===== src/rtl/slu_pkg.sv =====
`default_nettype none
// +----------------------------------------------------------------------+
// | slu_pkg                                                              |
// | Store/load unit shared types: MemOp encodings, access sizes, FSM.    |
// | Revision: 1.0                                                        |
// +----------------------------------------------------------------------+
package slu_pkg;

  localparam logic [2:0] MEMOP_B  = 3'b000;
  localparam logic [2:0] MEMOP_H  = 3'b001;
  localparam logic [2:0] MEMOP_W  = 3'b010;
  localparam logic [2:0] MEMOP_BU = 3'b100;
  localparam logic [2:0] MEMOP_HU = 3'b101;

  // Access size is carried by MemOp[1:0]; MemOp[2] selects zero extension.
  localparam logic [1:0] SZ_B = MEMOP_B[1:0];
  localparam logic [1:0] SZ_H = MEMOP_H[1:0];

  typedef enum logic [1:0] {
    IDLE = 2'd0,
    REQ  = 2'd1,
    RSP  = 2'd2,
    OUT  = 2'd3
  } state_e;

endpackage
`default_nettype wire


===== src/rtl/slu_align.sv =====
`default_nettype none
// +----------------------------------------------------------------------+
// | slu_align                                                            |
// | Combinational store lane placement, load extraction/extension and    |
// | misalignment detection.                                              |
// | Revision: 1.0                                                        |
// +----------------------------------------------------------------------+
module slu_align
  import slu_pkg::*;
(
  input  logic [1:0]  i_size,
  input  logic [1:0]  i_off,
  input  logic [31:0] i_st_data,
  output logic [3:0]  o_wstrb,
  output logic [31:0] o_wdata,
  output logic        o_misaligned,
  input  logic [2:0]  i_ld_op,
  input  logic [1:0]  i_ld_off,
  input  logic [31:0] i_rdata,
  output logic [31:0] o_ld_data
);

  logic [7:0]  ld_byte;
  logic [15:0] ld_half;
  logic        ld_sext;

  always_comb begin
    o_wstrb      = 4'hF;
    o_wdata      = i_st_data;
    o_misaligned = |i_off;
    case (i_size)
      SZ_B: begin
        o_wstrb      = 4'b0001 << i_off;
        o_wdata      = {4{i_st_data[7:0]}};
        o_misaligned = 1'b0;
      end
      SZ_H: begin
        o_wstrb      = 4'b0011 << i_off;
        o_wdata      = {2{i_st_data[15:0]}};
        o_misaligned = i_off[0];
      end
      default: ;
    endcase
  end

  always_comb begin
    ld_byte = i_rdata[7:0];
    case (i_ld_off)
      2'd1:    ld_byte = i_rdata[15:8];
      2'd2:    ld_byte = i_rdata[23:16];
      2'd3:    ld_byte = i_rdata[31:24];
      default: ;
    endcase
    ld_half = i_ld_off[1] ? i_rdata[31:16] : i_rdata[15:0];
    ld_sext = ~i_ld_op[2];
    case (i_ld_op[1:0])
      SZ_B:    o_ld_data = {{24{ld_sext & ld_byte[7]}}, ld_byte};
      SZ_H:    o_ld_data = {{16{ld_sext & ld_half[15]}}, ld_half};
      default: o_ld_data = i_rdata;
    endcase
  end

endmodule
`default_nettype wire


===== src/rtl/slu.sv =====
`default_nettype none
// +----------------------------------------------------------------------+
// | slu                                                                  |
// | Store/load unit: single-outstanding memory access between exu/wbu.   |
// | Revision: 1.0                                                        |
// +----------------------------------------------------------------------+
module slu
  import slu_pkg::*;
#(
  parameter int TIMEOUT = 255
) (
  input  logic        i_clk,
  input  logic        i_rst,
  input  logic        i_valid,
  output logic        o_ready,
  input  logic        i_reg_wena,
  input  logic [1:0]  i_reg_sel,
  input  logic        i_MemWr,
  input  logic        i_MemRe,
  input  logic [2:0]  i_MemOp,
  input  logic [31:0] i_ALUout,
  input  logic [31:0] i_src1,
  input  logic [31:0] i_src2,
  input  logic [31:0] i_imm,
  input  logic [31:0] i_pc,
  input  logic [31:0] i_inst,
  output logic        o_mem_req_valid,
  input  logic        i_mem_req_ready,
  output logic [31:0] o_mem_addr,
  output logic        o_mem_wen,
  output logic [31:0] o_mem_wdata,
  output logic [3:0]  o_mem_wstrb,
  input  logic        i_mem_rsp_valid,
  input  logic [31:0] i_mem_rdata,
  input  logic        i_mem_rsp_err,
  output logic        o_mem_rsp_ready,
  output logic        o_valid,
  input  logic        i_ready,
  output logic        o_reg_wena,
  output logic [1:0]  o_reg_sel,
  output logic [31:0] o_ALUout,
  output logic [31:0] o_src1,
  output logic [31:0] o_imm,
  output logic [31:0] o_pc,
  output logic [31:0] o_inst,
  output logic [31:0] o_rdata,
  output logic        o_fault
);

  localparam int             CNT_W    = ($clog2(TIMEOUT + 1) > 8) ? $clog2(TIMEOUT + 1) : 8;
  localparam logic [CNT_W-1:0] CNT_LAST = CNT_W'(TIMEOUT - 1);

  state_e            state_q, state_d;
  logic [CNT_W-1:0]  cnt_q, cnt_d;
  logic              reg_wena_q, reg_wena_d;
  logic [1:0]        reg_sel_q, reg_sel_d;
  logic [31:0]       aluout_q, aluout_d;
  logic [31:0]       src1_q, src1_d;
  logic [31:0]       imm_q, imm_d;
  logic [31:0]       pc_q, pc_d;
  logic [31:0]       inst_q, inst_d;
  logic [2:0]        memop_q, memop_d;
  logic              is_load_q, is_load_d;
  logic [31:0]       mem_addr_q, mem_addr_d;
  logic              mem_wen_q, mem_wen_d;
  logic [31:0]       mem_wdata_q, mem_wdata_d;
  logic [3:0]        mem_wstrb_q, mem_wstrb_d;
  logic [31:0]       rdata_q, rdata_d;
  logic              fault_q, fault_d;

  logic [3:0]  st_wstrb;
  logic [31:0] st_wdata;
  logic        misaligned;
  logic [31:0] ld_data;
  logic        is_mem;

  slu_align u_align (
    .i_size       (i_MemOp[1:0]),
    .i_off        (i_ALUout[1:0]),
    .i_st_data    (i_src2),
    .o_wstrb      (st_wstrb),
    .o_wdata      (st_wdata),
    .o_misaligned (misaligned),
    .i_ld_op      (memop_q),
    .i_ld_off     (aluout_q[1:0]),
    .i_rdata      (i_mem_rdata),
    .o_ld_data    (ld_data)
  );

  assign is_mem = i_MemWr | i_MemRe;

  always_comb begin
    state_d     = state_q;
    cnt_d       = cnt_q;
    reg_wena_d  = reg_wena_q;
    reg_sel_d   = reg_sel_q;
    aluout_d    = aluout_q;
    src1_d      = src1_q;
    imm_d       = imm_q;
    pc_d        = pc_q;
    inst_d      = inst_q;
    memop_d     = memop_q;
    is_load_d   = is_load_q;
    mem_addr_d  = mem_addr_q;
    mem_wen_d   = mem_wen_q;
    mem_wdata_d = mem_wdata_q;
    mem_wstrb_d = mem_wstrb_q;
    rdata_d     = rdata_q;
    fault_d     = fault_q;
    case (state_q)
      IDLE: begin
        if (i_valid) begin
          reg_wena_d  = i_reg_wena;
          reg_sel_d   = i_reg_sel;
          aluout_d    = i_ALUout;
          src1_d      = i_src1;
          imm_d       = i_imm;
          pc_d        = i_pc;
          inst_d      = i_inst;
          memop_d     = i_MemOp;
          is_load_d   = i_MemRe & ~i_MemWr;
          rdata_d     = '0;
          fault_d     = 1'b0;
          mem_addr_d  = '0;
          mem_wen_d   = 1'b0;
          mem_wdata_d = '0;
          mem_wstrb_d = '0;
          if (is_mem && misaligned) begin
            fault_d = 1'b1;
            state_d = OUT;
          end else if (is_mem) begin
            // Store wins when both MemWr and MemRe are set.
            mem_addr_d  = {i_ALUout[31:2], 2'b00};
            mem_wen_d   = i_MemWr;
            mem_wdata_d = i_MemWr ? st_wdata : '0;
            mem_wstrb_d = i_MemWr ? st_wstrb : '0;
            state_d     = REQ;
          end else begin
            state_d = OUT;
          end
        end
      end
      REQ: begin
        if (i_mem_req_ready) begin
          cnt_d   = '0;
          state_d = RSP;
        end
      end
      RSP: begin
        cnt_d = cnt_q + 1'b1;
        if (i_mem_rsp_valid) begin
          rdata_d = is_load_q ? ld_data : '0;
          fault_d = i_mem_rsp_err;
          state_d = OUT;
        end else if (cnt_q == CNT_LAST) begin
          rdata_d = '0;
          fault_d = 1'b1;
          state_d = OUT;
        end
      end
      OUT: begin
        if (i_ready) state_d = IDLE;
      end
      default: state_d = IDLE;
    endcase
  end

  always_ff @(posedge i_clk) begin
    if (i_rst) begin
      state_q     <= IDLE;
      cnt_q       <= '0;
      reg_wena_q  <= 1'b0;
      reg_sel_q   <= '0;
      aluout_q    <= '0;
      src1_q      <= '0;
      imm_q       <= '0;
      pc_q        <= '0;
      inst_q      <= '0;
      memop_q     <= '0;
      is_load_q   <= 1'b0;
      mem_addr_q  <= '0;
      mem_wen_q   <= 1'b0;
      mem_wdata_q <= '0;
      mem_wstrb_q <= '0;
      rdata_q     <= '0;
      fault_q     <= 1'b0;
    end else begin
      state_q     <= state_d;
      cnt_q       <= cnt_d;
      reg_wena_q  <= reg_wena_d;
      reg_sel_q   <= reg_sel_d;
      aluout_q    <= aluout_d;
      src1_q      <= src1_d;
      imm_q       <= imm_d;
      pc_q        <= pc_d;
      inst_q      <= inst_d;
      memop_q     <= memop_d;
      is_load_q   <= is_load_d;
      mem_addr_q  <= mem_addr_d;
      mem_wen_q   <= mem_wen_d;
      mem_wdata_q <= mem_wdata_d;
      mem_wstrb_q <= mem_wstrb_d;
      rdata_q     <= rdata_d;
      fault_q     <= fault_d;
    end
  end

  assign o_ready         = (state_q == IDLE);
  assign o_mem_req_valid = (state_q == REQ);
  assign o_mem_rsp_ready = (state_q == RSP);
  assign o_valid         = (state_q == OUT);
  assign o_mem_addr      = mem_addr_q;
  assign o_mem_wen       = mem_wen_q;
  assign o_mem_wdata     = mem_wdata_q;
  assign o_mem_wstrb     = mem_wstrb_q;
  assign o_reg_wena      = reg_wena_q;
  assign o_reg_sel       = reg_sel_q;
  assign o_ALUout        = aluout_q;
  assign o_src1          = src1_q;
  assign o_imm           = imm_q;
  assign o_pc            = pc_q;
  assign o_inst          = inst_q;
  assign o_rdata         = rdata_q;
  assign o_fault         = fault_q;

endmodule
`default_nettype wire


===== config.mk =====
export PLATFORM = asap7
export DESIGN_NAME = slu
export DESIGN_NICKNAME = d
export VERILOG_FILES = /design/src/rtl/slu_pkg.sv /design/src/rtl/slu_align.sv /design/src/rtl/slu.sv
export SDC_FILE = /design/constraint.sdc
export NUM_CORES = 1
export LEC_CHECK = 0
export BUFFER_PORTS_ARGS = -buffer_cell BUFx2_ASAP7_75t_R
export CAP_MARGIN = 20
export CORE_MARGIN = 2.5
export CORE_UTILIZATION = 50
export CORNER = TC
export CTS_BUF_LIST = BUFx8_ASAP7_75t_R BUFx16f_ASAP7_75t_R
export DETAILED_ROUTE_END_ITERATION = 10
export PLACE_DENSITY_LB_ADDON = 0.3
export SLEW_MARGIN = 20
export SYNTH_ARGS = -nofsm -noshare
export SYNTH_HDL_FRONTEND = slang
export SYNTH_SLANG_ARGS = --single-unit

===== constraint.sdc =====
# times in ps, capacitances in fF
create_clock -name i_clk -period 360 [get_ports i_clk]
set_input_delay 72 -clock i_clk [delete_from_list [all_inputs] [get_ports i_clk]]
set_output_delay 72 -clock i_clk [all_outputs]
set_load 5 [all_outputs]

==> impl_metrics.toml, run 1 <==
[timing]
tightestPinTransition_ps = 212.4
fmax_ghz = 2.948
setup_viol_count_final = 0
tns_ps = 0
timing.final.hold_violations = 0
final_cycle_share = 0.9423
layout_setup_ws_ps = 20.77
rsz0062_at_grt = "false"
skew_ps = 4.769
finalWorstPathRequiredPeriod_ps = 339.2
timing.final.max_slew_violations = 0
max-slew-margin-rel = 0.3362

[pwr]
pwr-share-comb = 0.296
ir_drop_mv = 3.945
power.share.sequential = 0.408
power.static_leakage_uw = 0.2200
clkPwrFrac = 0.296
switchingPower_uw = 787.5
power_per_cell_area_nw_per_um2 = 11140
intPower_uw = 1818
netSwitchingFraction = 0.3022

[die]
floorplan.rows = 71
pin_count = 508
placeableCoreArea_sq_um = 372.7
fp.dieW_um = 24.48
initial_core_util = 0.5091
die-area_sq_um = 599.2
chipHeight_um = 24.48

[routing]
drt-pass1-iter-count = 4
detail_route.wl_per_cell_um = 2.636
routed_via_density = 6.956
overall_via_count_from_detail_route = 14860
totalWireLength_um = 5630
detail_route.iter0.violations = 417
ant_nets = 0
drc_errors = 0

[clock_tree]
cts_buffers = 35
cts_hold_repair.buffers = 0
maximum_clock_path_buffer_count = 3
cts.clk_slew.worst_paths_ps = 15
post-cts-setup-buffer-count = 0
tritoncts = "built"
cts-htree-levels = 2
cts.sink_count = 277
worstSkewPairLatency_ps = 82
clockRootBuffer = "BUFx8_ASAP7_75t_R"

[synthesis]
synth.top_cells.by_count = "INVx1_ASAP7_75t_R, DFFHQNx1_ASAP7_75t_R, OR2x2_ASAP7_75t_R"
synth_top_flop_cell = "DFFHQNx1_ASAP7_75t_R"
synthMostInstantiatedCell = "INVx1_ASAP7_75t_R"
synth_largest_type_area_fraction = 0.4257
synth.area.top_cells = "DFFHQNx1_ASAP7_75t_R, OA211x2_ASAP7_75t_R, OR2x2_ASAP7_75t_R, INVx1_ASAP7_75t_R, OAI22x1_ASAP7_75t_R"
synthArstFlopShare = 0
synth_largest_area_cell = "DFFHQNx1_ASAP7_75t_R"
synth_cells = 1512
synth.yosys.warnings = 1
avgSynthCellArea_sq_um = 0.1255
synthesis.area_sq_um = 189.7
synth.lib_cells_used.distinct = 31
share_of_the_yosys_chip_area_belonging_to_registers = 0.4257
synth_seq_cells = 277

[setup_path]
required_ps = 288
timing.reg2reg.worst_path_depth = 4
cp_num_cells = 4
data_arrival_time_of_the_critical_path_ps = 267
worst-path-buf-inv = 3
max_stage_delay_ps = 78
critical_path.top_delay_family = "buffers and inverters"
critPathKind = "reg -> out"
cp_cell_sequence = "INVx2 -> NAND2x1 -> INVx1 -> BUFx2"
critical-path-slowest-cell = "DFFHQNx2_ASAP7_75t_R"
crit_path_start_kind = "register"
setup.worst_path.end_class = "output pin"
path_max_fanout = 9

[placed_design]
detailed_place_hpwl_um = 4385
port-buffer-count = 505
place_congestion = 0.6056
preCtsSetupSlack_ps = 64.69

[grt]
grt_overflow = 0
grt_util_all_layers = 0.1080
via_count_of_the_first_global_routing_pass = 13900
grt_pass1_wl_um = 8090
pin_count_of_the_biggest_net_entering_global_routing = 98

[layout]
final_antenna_diode_count = 0
final_nets = 2212
postLayoutCoreUtil = 0.6277
fill_cells = 2018
area.growth.synth_to_final_pct = 23.29
share_of_post_route_cells_with_drive_strength_above_1 = 0.5341

[run]
maxCapViolCount = 0

[hold_path]
worstHoldPathType = "in -> reg"
worst_hold_path.num_cells = 3

[outcome]
status = "finished clean"
-- power groups by stage --
stage	Combinational, uW	Sequential [uW]	Clock, uW
after floorplan	597	1080	0
after global placement	764	1090	0
after detailed placement	770	1090	0
after CTS	772	1060	780
after global routing	806	1070	812
final	771	1060	772
-- cell usage in the layout (no fill, tap or decap), types with 20 or more instances in the layout --
master / Yosys / layout
OAI22x1_ASAP7_75t_R: 72 / 72
OA21x2_ASAP7_75t_R: 77 / 77
OR2x2_ASAP7_75t_R: 166 / 166
BUFx2_ASAP7_75t_R: 98 / 504
AO21x1_ASAP7_75t_R: 20 / 20
AOI21x1_ASAP7_75t_R: 30 / 30
AND2x2_ASAP7_75t_R: 43 / 43
BUFx3_ASAP7_75t_R: 7 / 21
NOR2x1_ASAP7_75t_R: 43 / 43
DFFHQNx1_ASAP7_75t_R: 277 / 276
BUFx8_ASAP7_75t_R: 0 / 45
OA211x2_ASAP7_75t_R: 157 / 157
AO221x1_ASAP7_75t_R: 22 / 22
INVx1_ASAP7_75t_R: 308 / 316
AND2x4_ASAP7_75t_R: 30 / 30
NAND2x1_ASAP7_75t_R: 89 / 89
-- cell families after synthesis --
kind of cell,count (synthesis),share of synthesized area
buffers and inverters,423,0.1205
AO/OA/AOI/OAI,406,0.2561
AND/OR/NAND/NOR,404,0.1966
flip-flops,277,0.4257
XOR/XNOR,1,0.0008453
other,1,0.0002305
-- layout make-up --
class                   instances  area (sq um)  share of cell area
multi-input cells             811         86.05              0.3679
tie cells                       2       0.08748           0.0003740
flip-flops and latches        277         80.79              0.3454
well taps                     142         4.141             0.01770
clock buffers                  46         8.194             0.03503
clock inverters                12        0.5540            0.002368
inverters                     309         13.60             0.05815
repair buffers                537         40.50              0.1731
-- per-stage QoR --
stage               hold slack [ps]  total power (uW)  instance area (sq um)  instances
finish                        17.08              2606                  233.9       2136
floorplan                     50.62              1682                  189.8       1513
CTS                           12.28              2616                  233.9       2136
global route                  10.92              2683                  233.9       2136
detailed placement            52.54              1861                  225.1       2078
global placement              52.19              1854                  225.1       2078
-- sequential cells by signal, indices dropped and copies added, names as in the netlist --
signal	flops
o_ALUout	32
o_imm	32
o_inst	32
o_mem_wdata	32
o_pc	32
o_rdata	32
o_src1	32
o_mem_addr	30
cnt_q	8
o_mem_wstrb	4
memop_q	3
o_reg_sel	2
state_q	2
is_load_q	1
o_fault	1
o_mem_wen	1
o_reg_wena	1
-- worst register-to-register path: stages, from the launching register on --
cell and delay (ps):
DFFHQNx1_ASAP7_75t_R 80, AND3x1_ASAP7_75t_R 45, BUFx10_ASAP7_75t_R 32, OR2x2_ASAP7_75t_R 115, OA211x2_ASAP7_75t_R 28
-- worst paths after layout --
check / start / slack, ps / to
min: i_mem_rdata[14] / 17 / o_rdata[14]
min reg2reg: o_rdata[13] / 53 / o_rdata[13]
max: state_q[1] / 21 / o_mem_rsp_ready
max reg2reg: state_q[0] / 47 / o_imm[1]
-- repair_timing --
item	in CTS	in global routing
setup endpoints to repair	2	1
gates resized for setup	2	1
endpoints found under the hold margin	0	0
-- routing by layer --
| layer | GRT usage | wire (um) | vias up |
|---|---|---|---|
| M6 | 0 | 0 | 0 |
| M7 | 0 | 0 | - |
| M5 | 0.07275 | 699 | 4 |
| M3 | 0.1870 | 2231 | 1099 |
| M1 | - | - | 5789 |
| M4 | 0.07981 | 962 | 392 |
| M2 | 0.2001 | 1736 | 7575 |
Power figures use the tool's default switching activity.
==> run 2, diff against run 1 <==
--- a/config.mk
+++ b/config.mk
@@ -12,7 +12,7 @@
 export CORNER = TC
 export CTS_BUF_LIST = BUFx8_ASAP7_75t_R BUFx16f_ASAP7_75t_R
 export DETAILED_ROUTE_END_ITERATION = 10
-export PLACE_DENSITY_LB_ADDON = 0.3
+export PLACE_DENSITY = 0.82
 export SLEW_MARGIN = 20
 export SYNTH_ARGS = -nofsm -noshare
 export SYNTH_HDL_FRONTEND = slang
==> constraint.sdc (replaced) <==
# times in ps, capacitances in fF
create_clock -name i_clk -period 360 [get_ports i_clk]
set_input_delay 72 -clock i_clk [delete_from_list [all_inputs] [get_ports i_clk]]
set_output_delay 72 -clock i_clk [all_outputs]
set_load 0.5 [all_outputs]
==> run 2 against run 1 <==
  * Global-route usage is 0.10 points lower
  * Clock skew is 1.1 ps higher
  * Routed wire length shrank 0.67%
  * Critical path type unchanged
==> impl_metrics.toml, run 2 (synthesis results as in run 1) <==
[timing]
timing.final.max_slew_violations = 0
final_cycle_share = 0.9593
skew_ps = 5.886
layout_setup_ws_ps = 14.65
fmax_ghz = 2.896
finalWorstPathRequiredPeriod_ps = 345.3
tns_ps = 0
timing.final.hold_violations = 0
rsz0062_at_grt = "false"
tightestPinTransition_ps = 216.1
setup_viol_count_final = 0
max-slew-margin-rel = 0.3246

[routing]
detail_route.iter0.violations = 354
routed_via_density = 6.974
ant_nets = 0
overall_via_count_from_detail_route = 14920
drt-pass1-iter-count = 4
detail_route.wl_per_cell_um = 2.613
totalWireLength_um = 5592
drc_errors = 0

[clock_tree]
tritoncts = "built"
cts_buffers = 35
cts.sink_count = 277
post-cts-setup-buffer-count = 0
cts-htree-levels = 2
worstSkewPairLatency_ps = 82
clockRootBuffer = "BUFx8_ASAP7_75t_R"
maximum_clock_path_buffer_count = 3
cts.clk_slew.worst_paths_ps = 15

[layout]
share_of_post_route_cells_with_drive_strength_above_1 = 0.5360
fill_cells = 1907
final_cell_mix = "BUFx2_ASAP7_75t_R, INVx1_ASAP7_75t_R, DFFHQNx1_ASAP7_75t_R"
area.growth.synth_to_final_pct = 23.52
final_nets = 2214
most_frequent_standard_cell_in_the_layout_excluding_fill_and_tap_cells = "BUFx2_ASAP7_75t_R"
final_antenna_diode_count = 0
postLayoutCoreUtil = 0.6289

[pwr]
ir_drop_mv = 3.755
power.static_leakage_uw = 0.2205
power_per_cell_area_nw_per_um2 = 10680

[hold_path]
worstHoldPathType = "in -> reg"

[setup_path]
setup.worst_path.end_class = "output pin"
path_max_fanout = 12
critPathKind = "reg -> out"
crit_path_start_kind = "register"
data_arrival_time_of_the_critical_path_ps = 273
required_ps = 288

[die]
initial_core_util = 0.5091
placeableCoreArea_sq_um = 372.7
die-area_sq_um = 599.2
pin_count = 508
floorplan.rows = 71
chipHeight_um = 24.48
fp.dieW_um = 24.48

[placed_design]
detailed_place_hpwl_um = 4404
port-buffer-count = 505
place_congestion = 0.5894
preCtsSetupSlack_ps = 52.11

[run]
maxCapViolCount = 0

[grt]
grt_overflow = 0
grt_util_all_layers = 0.1070
via_count_of_the_first_global_routing_pass = 13900
grt_pass1_wl_um = 8035
pin_count_of_the_biggest_net_entering_global_routing = 80

[outcome]
status = "finished clean"
run 2: layer usage:
metal / track usage / routed length, um / up-vias
M1: - / - / 5795
M2: 0.2018 / 1719 / 7640
M3: 0.1846 / 2234 / 1129
M4: 0.07410 / 933 / 360
M5: 0.07401 / 704 / 0
M6: 0 / 0 / 0
M7: 0 / 0 / -
run 2: critical path, cell delays in order (launching register included):
cell                  delay [ps]
DFFHQNx1_ASAP7_75t_R          53
INVx1_ASAP7_75t_R             60
BUFx3_ASAP7_75t_R             50
BUFx2_ASAP7_75t_R             26
run 2: layout make-up:
type | count | area (sq um) | area share
sequential | 277 | 80.79 | 0.3447
clock buffer | 49 | 8.719 | 0.03720
multi-input combinational | 811 | 86.05 | 0.3672
clock inverter | 11 | 0.5540 | 0.002364
inverter | 309 | 13.57 | 0.05792
tap | 142 | 4.141 | 0.01767
timing repair buffer | 539 | 40.44 | 0.1726
tie | 2 | 0.08748 | 0.0003733
run 2: timing repair:
action	CTS	global route
endpoints found under the setup margin	0	1
hold buffers	0	0
gates resized for setup	0	1
run 2: metrics by stage:
stage                     area (sq um)  hold slack [ps]  std cells  power [uW]
after detailed placement         225.1            52.25       2080        1727
after floorplan                  189.8            50.62       1513        1552
final                            234.4            17.07       2140        2504
after global routing             234.4            12.05       2140        2579
after global placement           225.1            51.90       2080        1722
after CTS                        234.3            12.99       2140        2514
run 2: report_power, final:
part | leakage, uW | switching (uW) | internal, uW
Clock | 0.0124 | 329 | 474
Sequential | 0.0619 | 32.0 | 1030
Combinational | 0.146 | 301 | 336
run 2: worst paths after layout:
path	startpoint	end	slack (ps)	cells past startpoint
setup / recovery	o_ALUout[1]	o_ALUout[1]	15	3
hold / removal	i_mem_rdata[14]	o_rdata[14]	17	3
setup reg to reg	state_q[0]	o_src1[15]	56	4
hold reg to reg	o_rdata[11]	o_rdata[11]	52	1
==> run 3, diff against run 2 <==
--- a/config.mk
+++ b/config.mk
@@ -5,6 +5,7 @@
 export SDC_FILE = /design/constraint.sdc
 export NUM_CORES = 1
 export LEC_CHECK = 0
+export ABC_AREA = 1
 export BUFFER_PORTS_ARGS = -buffer_cell BUFx2_ASAP7_75t_R
 export CAP_MARGIN = 20
 export CORE_MARGIN = 2.5
@@ -12,6 +13,7 @@
 export CORNER = TC
 export CTS_BUF_LIST = BUFx8_ASAP7_75t_R BUFx16f_ASAP7_75t_R
 export DETAILED_ROUTE_END_ITERATION = 10
+export GPL_TIMING_DRIVEN = 1
 export PLACE_DENSITY = 0.82
 export SLEW_MARGIN = 20
 export SYNTH_ARGS = -nofsm -noshare
==> run 3 against run 2 <==
  * The run now ends with negative setup slack unresolved
  * Critical path depth rose by 3
  * First-iteration DRC count decreased by 11%
  * Count of clock-buffer cells in the layout fell by 1
  * Clock power down 2.5%
  * Worst setup slack got worse by 20 ps
  * Worst hold slack improved by 1.5 ps
  * Synthesized cell count rose by 1.4%
  * Power is 15% higher
  * Via count rose by 0.46%
  * Highest routed layer is now M6
==> impl_metrics.toml, run 3 <==
[outcome]
status = "finished with violations"
violations_in_the_final_reports = "negative setup slack"

[layout]
final_antenna_diode_count = 0
final_nets = 2232
area.growth.synth_to_final_pct = 23.74
share_of_post_route_cells_with_drive_strength_above_1 = 0.4908
finish.instance_area_sq_um = 232.3
final_cell_mix = "BUFx2_ASAP7_75t_R, INVx1_ASAP7_75t_R, OA21x2_ASAP7_75t_R"
most_frequent_standard_cell_in_the_layout_excluding_fill_and_tap_cells = "BUFx2_ASAP7_75t_R"
final_cells = 2157

[setup_path]
required_ps = 432
worst-path-buf-inv = 3
max_stage_delay_ps = 75
reg2reg_setup_slack_ps = -5
crit-reg2reg-capture = "o_src1[0]"
crit_path_start_kind = "register"
timing.reg2reg.worst_path_depth = 6
cp_cell_sequence = "AND2x4 -> NAND2x2 -> INVx4 -> BUFx10 -> BUFx24 -> OA21x2"
launching_point_of_the_worst_reg2reg_path = "state_q[0]"
path_max_fanout = 103
critical_path.top_delay_family = "buffers and inverters"
data_arrival_time_of_the_critical_path_ps = 437
critical-path-slowest-cell = "DFFHQNx1_ASAP7_75t_R"
setup.worst_path.end_class = "register"
critPathKind = "reg -> reg"

[timing]
tightestPinTransition_ps = 212.7
final_cycle_share = 1.014
skew_ps = 4.984
max-slew-margin-rel = 0.3354
layout_setup_ws_ps = -4.861
hold_ws_ps = 18.55
timing.final.hold_violations = 0
rsz0062_at_grt = "false"
fmax_ghz = 2.741
finalWorstPathRequiredPeriod_ps = 364.9
timing.final.max_slew_violations = 0
setup_viol_count_final = 35

[synthesis]
synth_top_flop_cell = "DFFHQNx1_ASAP7_75t_R"
synth_cells = 1533
synth.yosys.warnings = 1
synth_seq_cells = 277
synth_largest_type_area_fraction = 0.4303
synth.lib_cells_used.distinct = 30
synthArstFlopShare = 0
share_of_the_yosys_chip_area_belonging_to_registers = 0.4303
synth.area.top_cells = "DFFHQNx1_ASAP7_75t_R, OA21x2_ASAP7_75t_R, INVx1_ASAP7_75t_R, AOI21x1_ASAP7_75t_R, AND2x2_ASAP7_75t_R"
synth_largest_area_cell = "DFFHQNx1_ASAP7_75t_R"
avgSynthCellArea_sq_um = 0.1224
synthesis.area_sq_um = 187.7
synthMostInstantiatedCell = "INVx1_ASAP7_75t_R"
synth.top_cells.by_count = "INVx1_ASAP7_75t_R, OA21x2_ASAP7_75t_R, DFFHQNx1_ASAP7_75t_R"

[clock_tree]
clockRootBuffer = "BUFx8_ASAP7_75t_R"
cts_buffers = 35
maximum_clock_path_buffer_count = 3
cts.sink_count = 277
worstSkewPairLatency_ps = 81
tritoncts = "built"
cts_hold_repair.buffers = 0
cts-htree-levels = 2
cts.clk_slew.worst_paths_ps = 15

[pwr]
ir_drop_mv = 4.134
power_per_cell_area_nw_per_um2 = 12430
total_power_uw = 2887
power.static_leakage_uw = 0.2174

[routing]
detail_route.iter0.violations = 315
totalWireLength_um = 5678
ant_nets = 0
drt-pass1-iter-count = 4
routed_via_density = 6.951
drc_errors = 0
detail_route.wl_per_cell_um = 2.632
overall_via_count_from_detail_route = 14990

[die]
fp.dieW_um = 24.38
chipHeight_um = 24.38
initial_core_util = 0.5065
floorplan.rows = 71
placeableCoreArea_sq_um = 370.6
die-area_sq_um = 594.1
pin_count = 508

[grt]
grt_pass1_wl_um = 8124
grt_overflow = 0
globalRoute.busiestLayer = "M2"
pin_count_of_the_biggest_net_entering_global_routing = 139
m3_layer_usage_reported_by_global_route = 0.1876
grt_use_m2 = 0.1934
grt_util_all_layers = 0.1102
via_count_of_the_first_global_routing_pass = 13960
gr-usage-m4 = 0.08918

[hold_path]
hold_end = "o_mem_wdata[6]"
hp-start = "i_src2[6]"
worst_hold_path.num_cells = 3
worstHoldPathType = "in -> reg"

[placed_design]
port-buffer-count = 505
detailed_place_hpwl_um = 4463
place_area_sq_um = 222.9
place_congestion = 0.5877
dp.cells = 2097

[run]
maxCapViolCount = 0
-- run 3: cell types whose count changed after synthesis, sizes merged, moves of 53 or more --
| cell | previous run | this run |
|---|---|---|
| OA21 | 77 | 291 |
| OR2 | 166 | 6 |
| OA211 | 157 | 4 |
| OAI22 | 72 | 0 |
| AO21 | 20 | 77 |
| OAI21 | 17 | 70 |
-- run 3: cell families after synthesis --
group	count (synthesis)	synth area share
buf+inv	413	0.1182
simple gates	284	0.1343
flops	277	0.4303
other cells	1	0.0002330
xor+xnor	1	0.0008544
compound gates	557	0.3161
-- run 3: worst max-delay path by stage --
stage                     startpoint  depth (start not counted)        endpoint
after global routing      state_q[0]                          3         o_ready
final                     state_q[0]                          6       o_src1[0]
after floorplan                i_rst                          6       o_src1[1]
after CTS                 state_q[0]                          3         o_ready
after global placement    i_MemOp[1]                          8  o_mem_addr[10]
after detailed placement  i_MemOp[1]                          8  o_mem_addr[11]
-- run 3: final cells by class --
| class | count | area, sq um |
|---|---|---|
| repair buffers | 532 | 40.26 |
| well taps | 142 | 4.141 |
| multi-input cells | 842 | 84.70 |
| clock inverters | 11 | 0.5249 |
| clock buffers | 48 | 8.398 |
| inverters | 303 | 13.38 |
| flip-flops and latches | 277 | 80.77 |
| fillers | 1943 | 138.3 |
| tie cells | 2 | 0.08748 |
-- run 3: routing by layer --
layer	up-vias	wire (um)
M1	5802	-
M5	4	734
M2	7686	1682
M6	0	1
M7	-	0
M4	369	1004
M3	1132	2255
-- run 3: what timing repair did --
item,4_1_cts,5_1_grt
setup endpoints to repair,0,1
resized for setup,0,1
setup buffers,0,0
-- run 3: power by group --
| part | total, uW | switching [uW] | internal, uW |
|---|---|---|---|
| registers | 1180 | 45.0 | 1130 |
| logic | 926 | 489 | 437 |
| clock network | 783 | 328 | 455 |
| total | 2890 | 862 | 2020 |
-- run 3: per-stage QoR --
stage            util  setup TNS, ps  setup WS [ps]
2_1_floorplan       -              0          103.0
3_3_place_gp   0.6014              0          68.39
3_5_place_dp   0.6014              0          66.57
4_1_cts        0.6255              0          7.445
5_1_grt        0.6267              0         0.1388
6_report       0.6267         -111.5         -4.861
-- run 3: worst reg2reg max path: cells and delay by family, from the launching register on --
kind	cells	stage delay [ps]
AO/OA/AOI/OAI	1	124
buffers and inverters	3	98
flip-flops	1	75
AND/OR/NAND/NOR	2	59
